`src/rtl/ahb_master_arbiter_pkg.sv`:
```
// Shared AHB-Lite encodings for the two-master arbiter and its burst tracker.
package ahb_master_arbiter_pkg;

    localparam logic [1:0] HTRANS_IDLE   = 2'b00;
    localparam logic [1:0] HTRANS_BUSY   = 2'b01;
    localparam logic [1:0] HTRANS_NONSEQ = 2'b10;
    localparam logic [1:0] HTRANS_SEQ    = 2'b11;

    localparam logic [2:0] HBURST_SINGLE = 3'b000;
    localparam logic [2:0] HBURST_INCR   = 3'b001;
    localparam logic [2:0] HBURST_WRAP4  = 3'b010;
    localparam logic [2:0] HBURST_INCR4  = 3'b011;
    localparam logic [2:0] HBURST_WRAP8  = 3'b100;
    localparam logic [2:0] HBURST_INCR8  = 3'b101;
    localparam logic [2:0] HBURST_WRAP16 = 3'b110;
    localparam logic [2:0] HBURST_INCR16 = 3'b111;

    localparam int BEAT_W = 4;

    // Beats still owed after the NONSEQ of a burst; undefined-length INCR
    // and SINGLE owe nothing, so they never block arbitration by count.
    function automatic logic [BEAT_W-1:0] beats_after_first(input logic [2:0] hburst);
        case (hburst)
            HBURST_SINGLE, HBURST_INCR:   return 4'd0;
            HBURST_WRAP4, HBURST_INCR4:   return 4'd3;
            HBURST_WRAP8, HBURST_INCR8:   return 4'd7;
            HBURST_WRAP16, HBURST_INCR16: return 4'd15;
            default:                      return 4'd0;
        endcase
    endfunction

endpackage

```
`src/rtl/ahb_burst_tracker.sv`:
```
// Tracks remaining fixed-length burst beats and the lock state of whichever
// master currently owns the address phase; exposes next-state values so the
// parent can decide handover in the same cycle.
module ahb_burst_tracker
    import ahb_master_arbiter_pkg::*;
(
    input  logic              clk,
    input  logic              rst,
    input  logic [1:0]        htrans,
    input  logic [2:0]        hburst,
    input  logic              hmastlock,
    input  logic              hready,
    output logic [BEAT_W-1:0] beats_left_next,
    output logic              locked_next
);

    logic [BEAT_W-1:0] beats_left;
    logic              locked;
    logic              accept;

    assign accept = hready & htrans[1];

    // Load the burst length on NONSEQ, count down on SEQ, floor at zero.
    always_comb begin
        beats_left_next = beats_left;
        if (accept) begin
            if (htrans == HTRANS_NONSEQ) begin
                beats_left_next = beats_after_first(hburst);
            end else if (htrans == HTRANS_SEQ && beats_left != '0) begin
                beats_left_next = beats_left - 4'd1;
            end
        end
    end

    // Lock is taken by an accepted locked transfer and dropped by any
    // completed cycle where the owner has released HMASTLOCK.
    always_comb begin
        locked_next = locked;
        if (hready) begin
            if (accept && hmastlock) begin
                locked_next = 1'b1;
            end else if (!hmastlock) begin
                locked_next = 1'b0;
            end
        end
    end

    // State register; stalled cycles reproduce the current value.
    always_ff @(posedge clk or posedge rst) begin
        if (rst) begin
            beats_left <= '0;
            locked     <= 1'b0;
        end else begin
            beats_left <= beats_left_next;
            locked     <= locked_next;
        end
    end

endmodule

```
`src/rtl/ahb_master_arbiter.sv`:
```
// Two-master AHB-Lite arbiter (CPU = master 0, DMA = master 1): address-phase
// grant, data-phase select and per-master HREADY gating, with handover only
// at burst/lock boundaries on a completed cycle.
module ahb_master_arbiter
    import ahb_master_arbiter_pkg::*;
#(
    parameter logic DEFAULT_MASTER = 1'b0,
    parameter logic ROUND_ROBIN    = 1'b1
)
(
    input  logic       HCLK,
    input  logic       HRESET,
    input  logic [1:0] HTRANS_M0,
    input  logic [1:0] HTRANS_M1,
    input  logic [2:0] HBURST_M0,
    input  logic [2:0] HBURST_M1,
    input  logic       HMASTLOCK_M0,
    input  logic       HMASTLOCK_M1,
    input  logic       HREADY,
    output logic       grant_m0,
    output logic       grant_m1,
    output logic       data_sel,
    output logic       hready_m0,
    output logic       hready_m1
);

    logic              owner;
    logic              owner_next;
    logic              last_served;
    logic              last_served_next;
    logic [1:0]        own_htrans;
    logic [2:0]        own_hburst;
    logic              own_hmastlock;
    logic [BEAT_W-1:0] beats_left_next;
    logic              locked_next;
    logic              arb_point;
    logic              req_m0;
    logic              req_m1;

    assign own_htrans    = owner ? HTRANS_M1    : HTRANS_M0;
    assign own_hburst    = owner ? HBURST_M1    : HBURST_M0;
    assign own_hmastlock = owner ? HMASTLOCK_M1 : HMASTLOCK_M0;

    assign req_m0 = HTRANS_M0[1];
    assign req_m1 = HTRANS_M1[1];

    ahb_burst_tracker u_burst (
        .clk             (HCLK),
        .rst             (HRESET),
        .htrans          (own_htrans),
        .hburst          (own_hburst),
        .hmastlock       (own_hmastlock),
        .hready          (HREADY),
        .beats_left_next (beats_left_next),
        .locked_next     (locked_next)
    );

    // Round-robin must see this cycle's accepted NONSEQ, otherwise a
    // back-to-back SINGLE stream would hand the grant to the same master twice.
    assign last_served_next = (HREADY && own_htrans == HTRANS_NONSEQ) ? owner : last_served;

    assign arb_point = HREADY && (beats_left_next == '0) && !locked_next
                       && (own_htrans != HTRANS_BUSY);

    // Pick the next address-phase owner; park on the current owner when idle.
    always_comb begin
        owner_next = owner;
        if (arb_point) begin
            if (req_m0 && req_m1) begin
                owner_next = ROUND_ROBIN ? ~last_served_next : 1'b0;
            end else if (req_m0) begin
                owner_next = 1'b0;
            end else if (req_m1) begin
                owner_next = 1'b1;
            end
        end
    end

    // Owner, data-phase select and round-robin history.
    always_ff @(posedge HCLK or posedge HRESET) begin
        if (HRESET) begin
            owner       <= DEFAULT_MASTER;
            data_sel    <= DEFAULT_MASTER;
            last_served <= DEFAULT_MASTER;
        end else begin
            owner       <= owner_next;
            last_served <= last_served_next;
            if (HREADY && own_htrans != HTRANS_IDLE) begin
                data_sel <= owner;
            end
        end
    end

    assign grant_m0 = ~owner;
    assign grant_m1 = owner;

    // A master that owns neither phase but is requesting is held off so it
    // keeps its address on the bus until granted.
    assign hready_m0 = (grant_m0 || data_sel == 1'b0) ? HREADY : ~HTRANS_M0[1];
    assign hready_m1 = (grant_m1 || data_sel == 1'b1) ? HREADY : ~HTRANS_M1[1];

endmodule
```
`config.mk`:
```
export PLATFORM = ihp-sg13g2
export DESIGN_NAME = ahb_master_arbiter
export DESIGN_NICKNAME = d
export VERILOG_FILES = /design/src/rtl/ahb_master_arbiter_pkg.sv /design/src/rtl/ahb_burst_tracker.sv /design/src/rtl/ahb_master_arbiter.sv
export SDC_FILE = /design/constraint.sdc
export NUM_CORES = 1
export LEC_CHECK = 0
export BUFFER_PORTS_ARGS = -buffer_cell sg13g2_buf_2
export CORE_AREA = 18 18 81 84
export DETAILED_ROUTE_END_ITERATION = 16
export DIE_AREA = 0 0 99 102
export PLACE_DENSITY = 0.53
export SYNTH_ARGS = -nofsm -noshare
export SYNTH_HDL_FRONTEND = slang
export SYNTH_SLANG_ARGS = --single-unit
```
`constraint.sdc`:
```
create_clock -name HCLK -period 1.7 [get_ports HCLK]
set_input_delay 0.425 -clock HCLK [delete_from_list [all_inputs] [get_ports HCLK]]
set_output_delay 0.425 -clock HCLK [all_outputs]
set_load 0.02 [all_outputs]
```
# ---- Yosys cells after proc, flatten, opt, wreduce, memory -nomap -nowiden
# Memories as Yosys holds them, arrays and structs flattened.
# Cells that the tools add are included.
dict set report totals {
  reg_bits 8
  rom_bits 32
  input_bits 15
  out_inout_bits 5
  wordCells 47
  memories 1
}
dict set report op_classes {
  addsub 1
  n_eq_ne 3
  mux 15
  bitwise 6
  reduce_logical 16
}
# memory words word_bits rd rd_ports_with_merged_regs wr line_no
set memory_table {}
lappend memory_table {{(no name shown)} 8 4 1 0 0 ahb_master_arbiter_pkg.sv:23} ;# case (hburst)
# cell n
set op_table {}
lappend op_table {{$mux W4} 3}
lappend op_table {{$mux W1} 10}
lappend op_table {{$logic_and A1 B1 Y1} 8}
lappend op_table {{$not A1 Y1} 5}
lappend op_table {{$eq A2 B2 Y1 const B} 2}
lappend op_table {{$logic_not A4 Y1} 1}
lappend op_table {{$reduce_bool A4 Y1} 1}
lappend op_table {{$sub A4 B1 Y4 const B} 1}
lappend op_table {{$mux W3} 1}
lappend op_table {{$reduce_bool A3 Y1} 1}
lappend op_table {{$logic_or A1 B1 Y1} 2}
lappend op_table {{$mux W2} 1}
lappend op_table {{$ne A2 B1 Y1 const B} 1}
lappend op_table {{$reduce_and A2 Y1} 1}
lappend op_table {{$reduce_bool A2 Y1} 1}
lappend op_table {{$and A1 B1 Y1} 1}
lappend op_table {{$logic_not A1 Y1} 1}

# ---- Depth between registers and ports, before layout
# Gate-level depths: netlist of run 1.
dict set report depth {
  ltp_word 11
  depth_mapped 7
  depth_no_buf 6
}

# ---- Hierarchy
# From an unflattened synthesis of run 1, not the netlist that was laid out.
dict set report hier_totals {
  cells_unflattened 75
  area_unflattened_um2 1079.5
}
# mod n_inst cells_each area_per_inst_um2 seq_area_each_um2
set by_module_without_submodules {}
lappend by_module_without_submodules {ahb_master_arbiter 1 39 546.1 147.0}
lappend by_module_without_submodules {ahb_burst_tracker 1 36 533.4 244.9}

# ---- Least setup slack after synthesis of run 1
# OpenSTA, ideal clock, no wires.
dict set report synth_path {
  path_kind {input to register}
  startpoint {input HTRANS_M0[1]}
  endpoint {register owner, in the netlist grant_m1}
  setup_ns 0.122
  t_arrival_ns 1.198
  setup_slack_ns 0.381
  stages 6
  n_path_buf 0
  path_cell_list {mux2_2 > nand2_2 > o21ai_1 > nand4_1 > nor4_2 > mux2_1}
}
dict set report synth_between {
  elab_chain_len 11
  elab_cells_between_ends 25
  classes_between {3 x eq/ne; 9 x mux; 2 x bitwise; 11 x reduce/logical}
}
# element line_no
set synth_lines {}
lappend synth_lines {{from (decl)} ahb_master_arbiter.sv:13} ;# input logic [1:0] HTRANS_M0,
lappend synth_lines {{$mux W2} ahb_master_arbiter.sv:40} ;# assign own_htrans = owner ? HTRANS_M1 : HTRANS_M0;
lappend synth_lines {{$eq A2 B2 Y1} ahb_burst_tracker.sv:29} ;# end else if (htrans == HTRANS_SEQ && beats_left != '0) begin
lappend synth_lines {{$logic_and A1 B1 Y1} ahb_burst_tracker.sv:29}
lappend synth_lines {{$mux W4} ahb_burst_tracker.sv:29}
lappend synth_lines {{$mux W4} ahb_burst_tracker.sv:27} ;# if (htrans == HTRANS_NONSEQ) begin
lappend synth_lines {{$mux W4} ahb_burst_tracker.sv:26} ;# if (accept) begin
lappend synth_lines {{$logic_not A4 Y1} ahb_master_arbiter.sv:62} ;# assign arb_point = HREADY && (beats_left_next == '0) && !locked_next
lappend synth_lines {{$logic_and A1 B1 Y1 (2 in a row)} ahb_master_arbiter.sv:62}
lappend synth_lines {{$logic_and A1 B1 Y1} ahb_master_arbiter.sv:63} ;# && (own_htrans != HTRANS_BUSY);
lappend synth_lines {{$reduce_and A2 Y1 (no line)} --}
lappend synth_lines {{to (signal assigned)} ahb_master_arbiter.sv:86} ;# owner <= owner_next;
lappend synth_lines {{to (decl)} ahb_master_arbiter.sv:27} ;# logic owner;
# Several ways; a longest one is shown, not always the timed one.
# A chain may end at the register's enable or synchronous reset.

# ---- Worst setup path in the final report of run 1
dict set report layout_path {
  startpoint {input HTRANS_M1[1]}
  endpoint {register owner, in the netlist grant_m1}
}
dict set report layout_between {
  elab_chain_len 11
  elab_cells_between_ends 24
  classes_between {3 x eq/ne; 8 x mux; 2 x bitwise; 11 x reduce/logical}
}
# element line_no
set layout_lines {}
lappend layout_lines {{from (decl)} ahb_master_arbiter.sv:14} ;# input logic [1:0] HTRANS_M1,
lappend layout_lines {{$mux W2} ahb_master_arbiter.sv:40}
lappend layout_lines {{$eq A2 B2 Y1} ahb_burst_tracker.sv:29}
lappend layout_lines {{$logic_and A1 B1 Y1} ahb_burst_tracker.sv:29}
lappend layout_lines {{$mux W4} ahb_burst_tracker.sv:29}
lappend layout_lines {{$mux W4} ahb_burst_tracker.sv:27}
lappend layout_lines {{$mux W4} ahb_burst_tracker.sv:26}
lappend layout_lines {{$logic_not A4 Y1} ahb_master_arbiter.sv:62}
lappend layout_lines {{$logic_and A1 B1 Y1 (2 in a row)} ahb_master_arbiter.sv:62}
lappend layout_lines {{$logic_and A1 B1 Y1} ahb_master_arbiter.sv:63}
lappend layout_lines {{$reduce_and A2 Y1 (no line)} --}
# Several ways; a longest one is shown, not always the timed one.

==> run summary, run 1 <==
Status: completed
Ys Warns: 1
Detailed-placement wirelength estimate: 1913 um
Metal3 wire len: 1107 um
Mapped Cells: 82
DRC viols: 0
Worst path cell trace: buf_2, mux2_2, nand2_2, o21ai_1, nand4_1, nor4_2, mux2_1
Crit path launch: HTRANS_M1[1]
CP Capture Point: grant_m1$_DFFE_PP0P_
Metal2 Wirelength: 1231 um
Fin area: 1292 um^2
Htree depth: 1
Initial Utilization: 27.92%
R2R Path End: grant_m1$_DFFE_PP0P_
WS Path Type: input port to flop
Actual slew at the worst max-slew pin: 0.2334 ns
Reg clk slew, reported paths: 0.05 ns
Share of the yosys chip area belonging to registers: 35.01%
Vias in the first global route: 654
Slew Viols, Final: 0
IO Port Bufs: 17
Remaining antenna violation count: 0
Crit path max fanout: 8
Metal4 WL: 40 um
Slowest cell on the critical path: mux2_1
Post-synth net total: 97
Max Fclk: 698.5 MHz
Share of cells above drive strength 1: 24.27%
Overall die area: 10100 um^2
Hold path cells: 2
Root Driver: buf_2
# resized after CTS: 0
Startpoint Class: input port
Via count: 621
Hold crit path type: flop to flop
# diodes: 0
Tot GR Track Use: 3.484%
Die height: 102 um
Most common cell after layout, fill and taps aside: buf_2
Final worst path period share: 84.22%
Nets: 120
Post-Syn Area: 1119 um^2
Syn_area_per_cell: 13.65 um^2
Clk Latency, worst-skew pair: 0.15 ns
Final TNS setup: 0 ns
Max incr delay on CP: 0.19 ns
Clock skew: 0.0003074 ns
First-pass DRT Iterations: 4
Setup-failing EPs final: 0
Max-Cap Viols: 0
Synth unique cells: 25
DR WL/cell: 23.10 um
Worst endpoint required time: 1.74 ns
Lkg Pwr: 172.1 nW
Setup Fix Bufs, Post-CTS: 0
Violation count after the first detailed-route iteration: 49
Setup slack, reg-to-reg: 0.31 ns
Via density per instance: 6.029
TritonCTS Buffers: 3
Non-Filler Instances: 103
Die W: 99 um
Clk buf depth: 2
CP arrival: 1.47 ns
Synth Register Bits: 8
Max IR drop VDD: 4.772 mV
Most frequent cells in the layout: buf_2, inv_1, o21ai_1, dfrbpq_1, a21oi_1
RSZ-0062 raised after global routing: false
Antenna violations before repair: 0
Placed instance area: 1265 um^2
Pwr/cell area: 656.7 nW/um^2
Slew headroom: 90.69%
Wirelength, routed: 2379 um
CTS Hold Bufs: 0
Rows: 17
Filler instances: 285
Crit path capture type: flop
Crit path time final: 1.432 ns
Worst r2r src: grant_m1$_DFFE_PP0P_
Tap Count: 0
Max-fanout violation count: 0
Placer's final routability congestion estimate: 0.4752
Fin. Hold Viols: 0
CTS tree: done
I/O pins: 20
Largest net degree at the start of global routing: 9
Fin Hold WS: 0.3370 ns
Reg2reg path depth: 7
Global-route wire length before repair: 3816 um
DP Cell Count: 100
Area Overhead vs Synth: 15.40%
GRT Residual Overflow: 0
CORE AREA: 4010 um^2
CTS Sinks: 8
-- state kept, by name (all words and copies together), names as in the netlist --
name                count
u_burst.locked          1
u_burst.beats_left      4
grant_m1                1
data_sel                1
last_served             1
-- cell usage after synthesis, drive strengths merged --
library cell | number | share of area [%]
a21o | 5 | 5.8
a21oi | 8 | 7.0
a221oi | 2 | 2.6
a22oi | 3 | 2.9
and2 | 3 | 2.4
buf | 2 | 2.8
dfrbpq | 8 | 35
inv | 8 | 3.9
mux2 | 3 | 5.0
nand2 | 7 | 4.9
nand2b | 4 | 3.2
nand3 | 4 | 3.2
nand3b | 1 | 1.1
nand4 | 3 | 2.9
nor2 | 6 | 3.9
nor2b | 2 | 1.6
nor3 | 1 | 0.81
nor4 | 1 | 1.9
o21ai | 8 | 6.5
or2 | 3 | 2.4
-- cell type report --
class	count	area, um^2	area share [%]
clock buffer	3	27.22	2.107
timing repair buffer	20	176.0	13.62
sequential	8	391.9	30.34
multi-input combinational	64	653.2	50.56
inverter	8	43.55	3.371
-- kinds of logic after synthesis --
group / Yosys count / synth area share (%)
and+or+nand+nor: 35 / 28.53
AOI/OAI and AO/OA: 26 / 24.79
buffers and inverters: 10 / 6.646
DFF: 8 / 35.01
muxes: 3 / 5.025
-- through the flow --
step	total power, mW	util (%)	setup slack (ns)
floorplan	0.6883	-	0.3806
global placement	0.7772	31.54	0.1153
detailed placement	0.7792	31.54	0.1376
CTS	0.8544	32.22	0.2934
global route	0.9126	32.22	0.1897
finish	0.8484	32.22	0.2683
-- critical path: cells and delay by family --
family                 cells  cell delay [ns]
buffers and inverters      1             0.11
muxes                      2             0.34
and+or+nand+nor            3             0.45
AOI/OAI and AO/OA          1             0.16
-- per-layer routing --
metal   vias to the layer above  global-route usage [%]  part of all wire, %
Metal5                        -                       0                    0
Metal4                        0                       0                  1.7
Metal3                        6                   5.946                   47
Metal2                      279                   8.181                   52
Metal1                      336                       -                    -
-- worst min-delay path by stage --
stage                                     start                     to  slack, ns
after floorplan           last_served$_DFF_PP0_  last_served$_DFF_PP0_       0.29
after global placement    last_served$_DFF_PP0_  last_served$_DFF_PP0_       0.31
after detailed placement  last_served$_DFF_PP0_  last_served$_DFF_PP0_       0.32
after CTS                 last_served$_DFF_PP0_  last_served$_DFF_PP0_       0.34
after global routing      last_served$_DFF_PP0_  last_served$_DFF_PP0_       0.37
final                      data_sel$_DFFE_PP0P_   data_sel$_DFFE_PP0P_       0.34
-- power breakdown --
group,internal (mW),switching [mW]
sequential,0.371,0.0487
clock,0.0348,0.0384
combinational,0.160,0.195
total,0.566,0.282
Power figures use the tool's default switching activity.
==> inputs of run 2 (changes only) <==
==> constraint.sdc (replaced) <==
create_clock -name HCLK -period 1.5 [get_ports HCLK]
set_input_delay 0.375 -clock HCLK [delete_from_list [all_inputs] [get_ports HCLK]]
set_output_delay 0.375 -clock HCLK [all_outputs]
set_load 0.02 [all_outputs]
==> run 2 against run 1 <==
Clock power up 19%. Sequential share of layout area is 0.87 points lower. Clock-buffer cell count stayed put. Worst setup slack worse by 0.12 ns. Sequential power increased by 13%. Register-to-register slack worse by 0.17 ns. Utilization grew 0.95 points. Die area stayed put.
==> run summary, run 2 (synthesis results as in run 1) <==
RSZ-0062 raised after global routing: false (unchanged)
Violation count after the first detailed-route iteration: 51 (was 49)
Slew Viols, Final: 0 (unchanged)
DRC viols: 0 (unchanged)
Max Fclk: 737.5 MHz
Tap Count: 0 (unchanged)
Pwr/cell area: 733.5 nW/um^2 (was 656.7 nW/um^2)
Status: completed (unchanged)
Slowest cell on the critical path: dfrbpq_1 (was mux2_1)
Via count: 654 (was 621)
Initial Utilization: 27.92% (unchanged)
Largest net degree at the start of global routing: 9 (unchanged)
Final TNS setup: 0 ns (unchanged)
Max IR drop VDD: 3.812 mV (was 4.772 mV)
Die height: 102 um (unchanged)
Antenna violations before repair: 0 (unchanged)
Slew headroom: 90.49% (was 90.69%)
Worst endpoint required time: 1.54 ns (was 1.74 ns)
Max-Cap Viols: 0 (unchanged)
Startpoint Class: flop (was input port)
Worst path cell trace: buf_2, nor2b_1, a22oi_1, a21o_1, nand4_1, nor4_2, mux2_1 (was buf_2, mux2_2, nand2_2, o21ai_1, nand4_1, nor4_2, mux2_1)
Placer's final routability congestion estimate: 0.4755 (was 0.4752)
Crit path time final: 1.356 ns
IO Port Bufs: 17 (unchanged)
Max incr delay on CP: 0.26 ns (was 0.19 ns)
Wirelength, routed: 2445 um (was 2379 um)
CORE AREA: 4010 um^2 (unchanged)
I/O pins: 20 (unchanged)
Setup-failing EPs final: 0 (unchanged)
Detailed-placement wirelength estimate: 2020 um (was 1913 um)
Die W: 99 um (unchanged)
Max-fanout violation count: 0 (unchanged)
Crit path capture type: flop (unchanged)
TritonCTS Buffers: 3 (unchanged)
Via density per instance: 6.056 (was 6.029)
Actual slew at the worst max-slew pin: 0.2384 ns (was 0.2334 ns)
Setup slack, reg-to-reg: 0.14 ns (was 0.31 ns)
Final worst path period share: 90.39%
# diodes: 0 (unchanged)
Largest Register: u_burst.beats_left (unchanged)
Vias in the first global route: 677 (was 654)
Pwr Total: 0.9756 mW (was 0.8484 mW)
Clk buf depth: 2 (unchanged)
DR WL/cell: 22.64 um (was 23.10 um)
Fin. Hold Viols: 0 (unchanged)
Clk Latency, worst-skew pair: 0.16 ns (was 0.15 ns)
Lkg Pwr: 166.0 nW (was 172.1 nW)
Reg clk slew, reported paths: 0.04 ns (was 0.05 ns)
DP Cell Count: 105 (was 100)
Global-route wire length before repair: 4082 um (was 3816 um)
Overall die area: 10100 um^2 (unchanged)
Crit path max fanout: 8 (unchanged)
First-pass DRT Iterations: 4 (unchanged)
Most frequent cells in the layout: buf_2, inv_1, o21ai_1, dfrbpq_1 (was buf_2, inv_1, o21ai_1, dfrbpq_1, a21oi_1)
Most common cell after layout, fill and taps aside: buf_2 (unchanged)
Share of cells above drive strength 1: 24.07% (was 24.27%)
CTS tree: done (unchanged)
GRT Residual Overflow: 0 (unchanged)
Htree depth: 1 (unchanged)
Root Driver: buf_2 (unchanged)
Non-Filler Instances: 108 (was 103)
Setup Fix Bufs, Post-CTS: 0 (unchanged)
Clock skew: 0.003537 ns (was 0.0003074 ns)
Largest register FFs: 4 (unchanged)
WS Path Type: flop to flop (was input port to flop)
Rows: 17 (unchanged)
CTS Sinks: 8 (unchanged)
Hold crit path type: flop to flop (unchanged)
Remaining antenna violation count: 0 (unchanged)
CP arrival: 1.40 ns (was 1.47 ns)
Nets: 125 (was 120)
Area Overhead vs Synth: 18.80% (was 15.40%)
Tot GR Track Use: 3.734% (was 3.484%)
==> run 2: area by class of cell <==
type | count | area, um^2
multi-input combinational | 64 | 653.2
clock buffer | 3 | 27.22
timing repair buffer | 25 | 214.1
sequential | 8 | 391.9
fill | 299 | 2680
inverter | 8 | 43.55
==> run 2: path summary, 6_finish.rpt <==
kind / start / to / depth (start not counted)
hold / removal: last_served$_DFF_PP0_ / last_served$_DFF_PP0_ / 2
setup / recovery: grant_m1$_DFFE_PP0P_ / grant_m1$_DFFE_PP0P_ / 7
hold reg to reg: last_served$_DFF_PP0_ / last_served$_DFF_PP0_ / 2
setup reg to reg: grant_m1$_DFFE_PP0P_ / grant_m1$_DFFE_PP0P_ / 7
max in group asynchronous: HRESET / data_sel$_DFFE_PP0P_ / 2
min in group asynchronous: HRESET / u_burst.beats_left[3]$_DFF_PP0_ / 2
==> run 2: worst max-delay path, delay by kind of cell (launching register included) <==
| family | cells | cell delay, ns |
|---|---|---|
| compound gates | 2 | 0.23 |
| flops | 1 | 0.26 |
| buf+inv | 1 | 0.15 |
| simple gates | 3 | 0.40 |
| mux | 1 | 0.19 |
==> run 2: what timing repair did <==
| action | in CTS | in global routing |
|---|---|---|
| gates resized for setup | 0 | 1 |
| hold buffers | 0 | 0 |
| endpoints found under the setup margin | 0 | 1 |
==> run 2: power by group <==
group,switching (mW),internal [mW]
clock network,0.0474,0.0395
registers,0.0542,0.420
logic,0.225,0.189
total,0.327,0.649
==> run 2: metal layers <==
metal	routed length, um	vias up	track usage (%)
Metal5	0	-	0
Metal1	-	348	-
Metal3	1147	10	5.983
Metal4	28	0	0
Metal2	1269	296	9.262
==> run 2: metrics by stage <==
| step | cell area [um^2] | setup slack [ns] | hold WS (ns) | util, % |
|---|---|---|---|---|
| 4_1_cts | 1328 | 0.08589 | 0.3348 | 33.12 |
| 3_5_place_dp | 1301 | 0.02438 | 0.3198 | 32.44 |
| 5_1_grt | 1330 | 0.01592 | 0.3667 | 33.17 |
| 3_3_place_gp | 1301 | 0.03138 | 0.3170 | 32.44 |
| 2_1_floorplan | 1119 | 0.2207 | 0.2890 | - |
| 6_report | 1330 | 0.1441 | 0.3327 | 33.17 |
==> inputs of run 3 (changes only) <==
--- a/config.mk
+++ b/config.mk
@@ -9,7 +9,8 @@
 export CORE_AREA = 18 18 81 84
 export DETAILED_ROUTE_END_ITERATION = 16
 export DIE_AREA = 0 0 99 102
-export PLACE_DENSITY = 0.53
+export PLACE_DENSITY = 0.52
 export SYNTH_ARGS = -nofsm -noshare
 export SYNTH_HDL_FRONTEND = slang
+export SYNTH_HIERARCHICAL = 1
 export SYNTH_SLANG_ARGS = --single-unit
==> run 3 against run 2 <==
Clock skew is 0.0034 ns lower. Cell area up 6.3%. Utilization rose by 2.1 points. Largest cell class unchanged. Largest power group is now combinational logic. Sequential power rose by 3%. Die area did not move. Combinational power up 26%. Clock power shrank 6.9%. Register-to-register slack got worse by 0.09 ns.
==> run summary, run 3 <==
Non-Filler Instances: 115 (was 108)
Fin. Hold Viols: 0 (unchanged)
Max IR drop VDD: 2.389 mV (was 3.812 mV)
Slew Viols, Final: 0 (unchanged)
R2R Path End: grant_m1$_DFFE_PP0P_ (unchanged)
GRT Residual Overflow: 0 (unchanged)
TritonCTS Buffers: 3 (unchanged)
DRC viols: 0 (unchanged)
Slowest cell on the critical path: or4_1 (was dfrbpq_1)
Actual slew at the worst max-slew pin: 0.1883 ns (was 0.2384 ns)
Setup slack, reg-to-reg: 0.05 ns (was 0.14 ns)
Htree depth: 1 (unchanged)
Placed instance area: 1339 um^2 (was 1301 um^2)
Clock skew: 0.00009248 ns (was 0.003537 ns)
Startpoint Class: flop (unchanged)
Via density per instance: 5.322 (was 6.056)
Violation count after the first detailed-route iteration: 42 (was 51)
GR Metal2 Demand/Resource: 8.980% (was 9.262%)
Global-route wire length before repair: 4003 um (was 4082 um)
# diodes: 0 (unchanged)
Clk buf depth: 2 (unchanged)
Pwr Total: 1.092 mW (was 0.9756 mW)
Vias in the first global route: 666 (was 677)
Die height: 102 um (unchanged)
Clk Latency, worst-skew pair: 0.15 ns (was 0.16 ns)
Grt Metal4 use: 0% (unchanged)
Fin Hold WS: 0.3020 ns (was 0.3327 ns)
Share of cells above drive strength 1: 28.70% (was 24.07%)
Hold path cells: 2 (unchanged)
Worst path cell trace: buf_2, nand2b_1, nand2_2, and2_2, and3_1, a21o_1, or4_1, nor4_2, mux2_1 (was buf_2, nor2b_1, a22oi_1, a21o_1, nand4_1, nor4_2, mux2_1)
Worst r2r src: grant_m1$_DFFE_PP0P_ (unchanged)
Max Fclk: 691.9 MHz (was 737.5 MHz)
Via count: 612 (was 654)
Most frequent cells in the layout: buf_2, buf_1, o21ai_1 (was buf_2, inv_1, o21ai_1, dfrbpq_1)
Detailed-placement wirelength estimate: 1971 um (was 2020 um)
Setup-failing EPs final: 0 (unchanged)
Status: completed (unchanged)
Largest register FFs: 4 (unchanged)
Syn_area_per_cell: 14.34 um^2 (was 13.65 um^2)
Tap Count: 0 (unchanged)
Max-fanout violation count: 0 (unchanged)
Ys Warns: 4 (was 1)
Seq. cell area: 393.7 um^2 (was 391.9 um^2)
Filler instances: 284 (was 299)
Fin util: 35.25% (was 33.17%)
Reg clk slew, reported paths: 0.04 ns (about the same)
DR WL/cell: 20.63 um (was 22.64 um)
Root Driver: buf_2 (unchanged)
Placer's final routability congestion estimate: 0.5012 (was 0.4755)
Nets: 132 (was 125)
Worst slack, placed: -0.09169 ns (was 0.02438 ns)
Final TNS setup: 0 ns (unchanged)
I/O pins: 20 (unchanged)
Die W: 99 um (unchanged)
CTS Hold Bufs: 0 (unchanged)
DP Cell Count: 110 (was 105)
Max-Cap Viols: 0 (unchanged)
Antenna violations before repair: 0 (unchanged)
Crit path capture type: flop (unchanged)
Crit path launch: grant_m1$_DFFE_PP0P_ (unchanged)
First-pass DRT Iterations: 4 (unchanged)
Fin area: 1413 um^2 (was 1330 um^2)
Tot GR Track Use: 3.567% (was 3.734%)
Largest Register: u_burst/beats_left (was u_burst.beats_left)
Area of the multi-input gates: 606.0 um^2 (was 653.2 um^2)
GR Util Metal3: 5.611% (was 5.983%)
Post-synth net total: 89 (was 97)
Wirelength, routed: 2373 um (was 2445 um)
Slew headroom: 92.49% (was 90.49%)
Final worst path period share: 96.35% (was 90.39%)
Initial Utilization: 26.47% (was 27.92%)
Area Overhead vs Synth: 33.16% (was 18.80%)
GR peak layer: Metal2 (unchanged)
Pwr/cell area: 772.3 nW/um^2 (was 733.5 nW/um^2)
Post-route setup slack: 0.05474 ns (was 0.1441 ns)
CP arrival: 1.48 ns (was 1.40 ns)
Worst endpoint required time: 1.53 ns (was 1.54 ns)
WS Path Type: flop to flop (unchanged)
CP Capture Point: grant_m1$_DFFE_PP0P_ (unchanged)
Lkg Pwr: 165.1 nW (was 166.0 nW)
Most common cell after layout, fill and taps aside: buf_2 (unchanged)
Max incr delay on CP: 0.23 ns (was 0.26 ns)
Hold crit path type: flop to flop (unchanged)
Post-Syn Area: 1061 um^2 (was 1119 um^2)
Crit path max fanout: 6 (was 8)
Rows: 17 (unchanged)
Crit path time final: 1.445 ns (was 1.356 ns)
Largest net degree at the start of global routing: 7 (was 9)
Remaining antenna violation count: 0 (unchanged)
RSZ-0062 raised after global routing: true (was false)
Overall die area: 10100 um^2 (unchanged)
CORE AREA: 4010 um^2 (unchanged)
IO Port Bufs: 17 (unchanged)
Mapped Cells: 74 (was 82)
CTS Sinks: 8 (unchanged)
Reg2reg path depth: 9 (was 7)
CTS tree: done (unchanged)
## run 3: final cells by class
type | count | area share (%)
clock buffer | 3 | 1.926
inverter | 9 | 3.723
multi-input combinational | 56 | 42.88
sequential | 8 | 27.86
timing repair buffer | 39 | 23.62
## run 3: worst min-delay path by stage
stage / endpoint / startpoint
6_report: u_burst/locked$_DFF_PP0_ / u_burst/locked$_DFF_PP0_
5_1_grt: u_burst/locked$_DFF_PP0_ / u_burst/locked$_DFF_PP0_
4_1_cts: u_burst/locked$_DFF_PP0_ / u_burst/locked$_DFF_PP0_
3_5_place_dp: u_burst/locked$_DFF_PP0_ / u_burst/locked$_DFF_PP0_
3_3_place_gp: u_burst/locked$_DFF_PP0_ / u_burst/locked$_DFF_PP0_
2_1_floorplan: u_burst/locked$_DFF_PP0_ / u_burst/locked$_DFF_PP0_
## run 3: timing repair
action	4_1_cts	5_1_grt
endpoints found under the hold margin	0	0
resized for setup	1	7
endpoints found under the setup margin	1	1
pin swaps	0	3
setup buffers	0	2
## run 3: critical path, delay by kind of cell (launching register included)
kind / cells / cell delay [ns]
and+or+nand+nor: 6 / 0.72
AOI/OAI and AO/OA: 1 / 0.12
buffers and inverters: 1 / 0.11
muxes: 1 / 0.19
DFF: 1 / 0.20
## run 3: per-layer routing
metal,share of wire [%],wire (um),vias to the layer above
Metal3,41,971,8
Metal1,-,-,342
Metal5,0,0,-
Metal2,58,1376,262
Metal4,1.1,26,0
## run 3: report_power, final
part / internal [mW] / switching [mW]
sequential: 0.432 / 0.0573
combinational: 0.257 / 0.265
clock: 0.0394 / 0.0415
total: 0.728 / 0.363
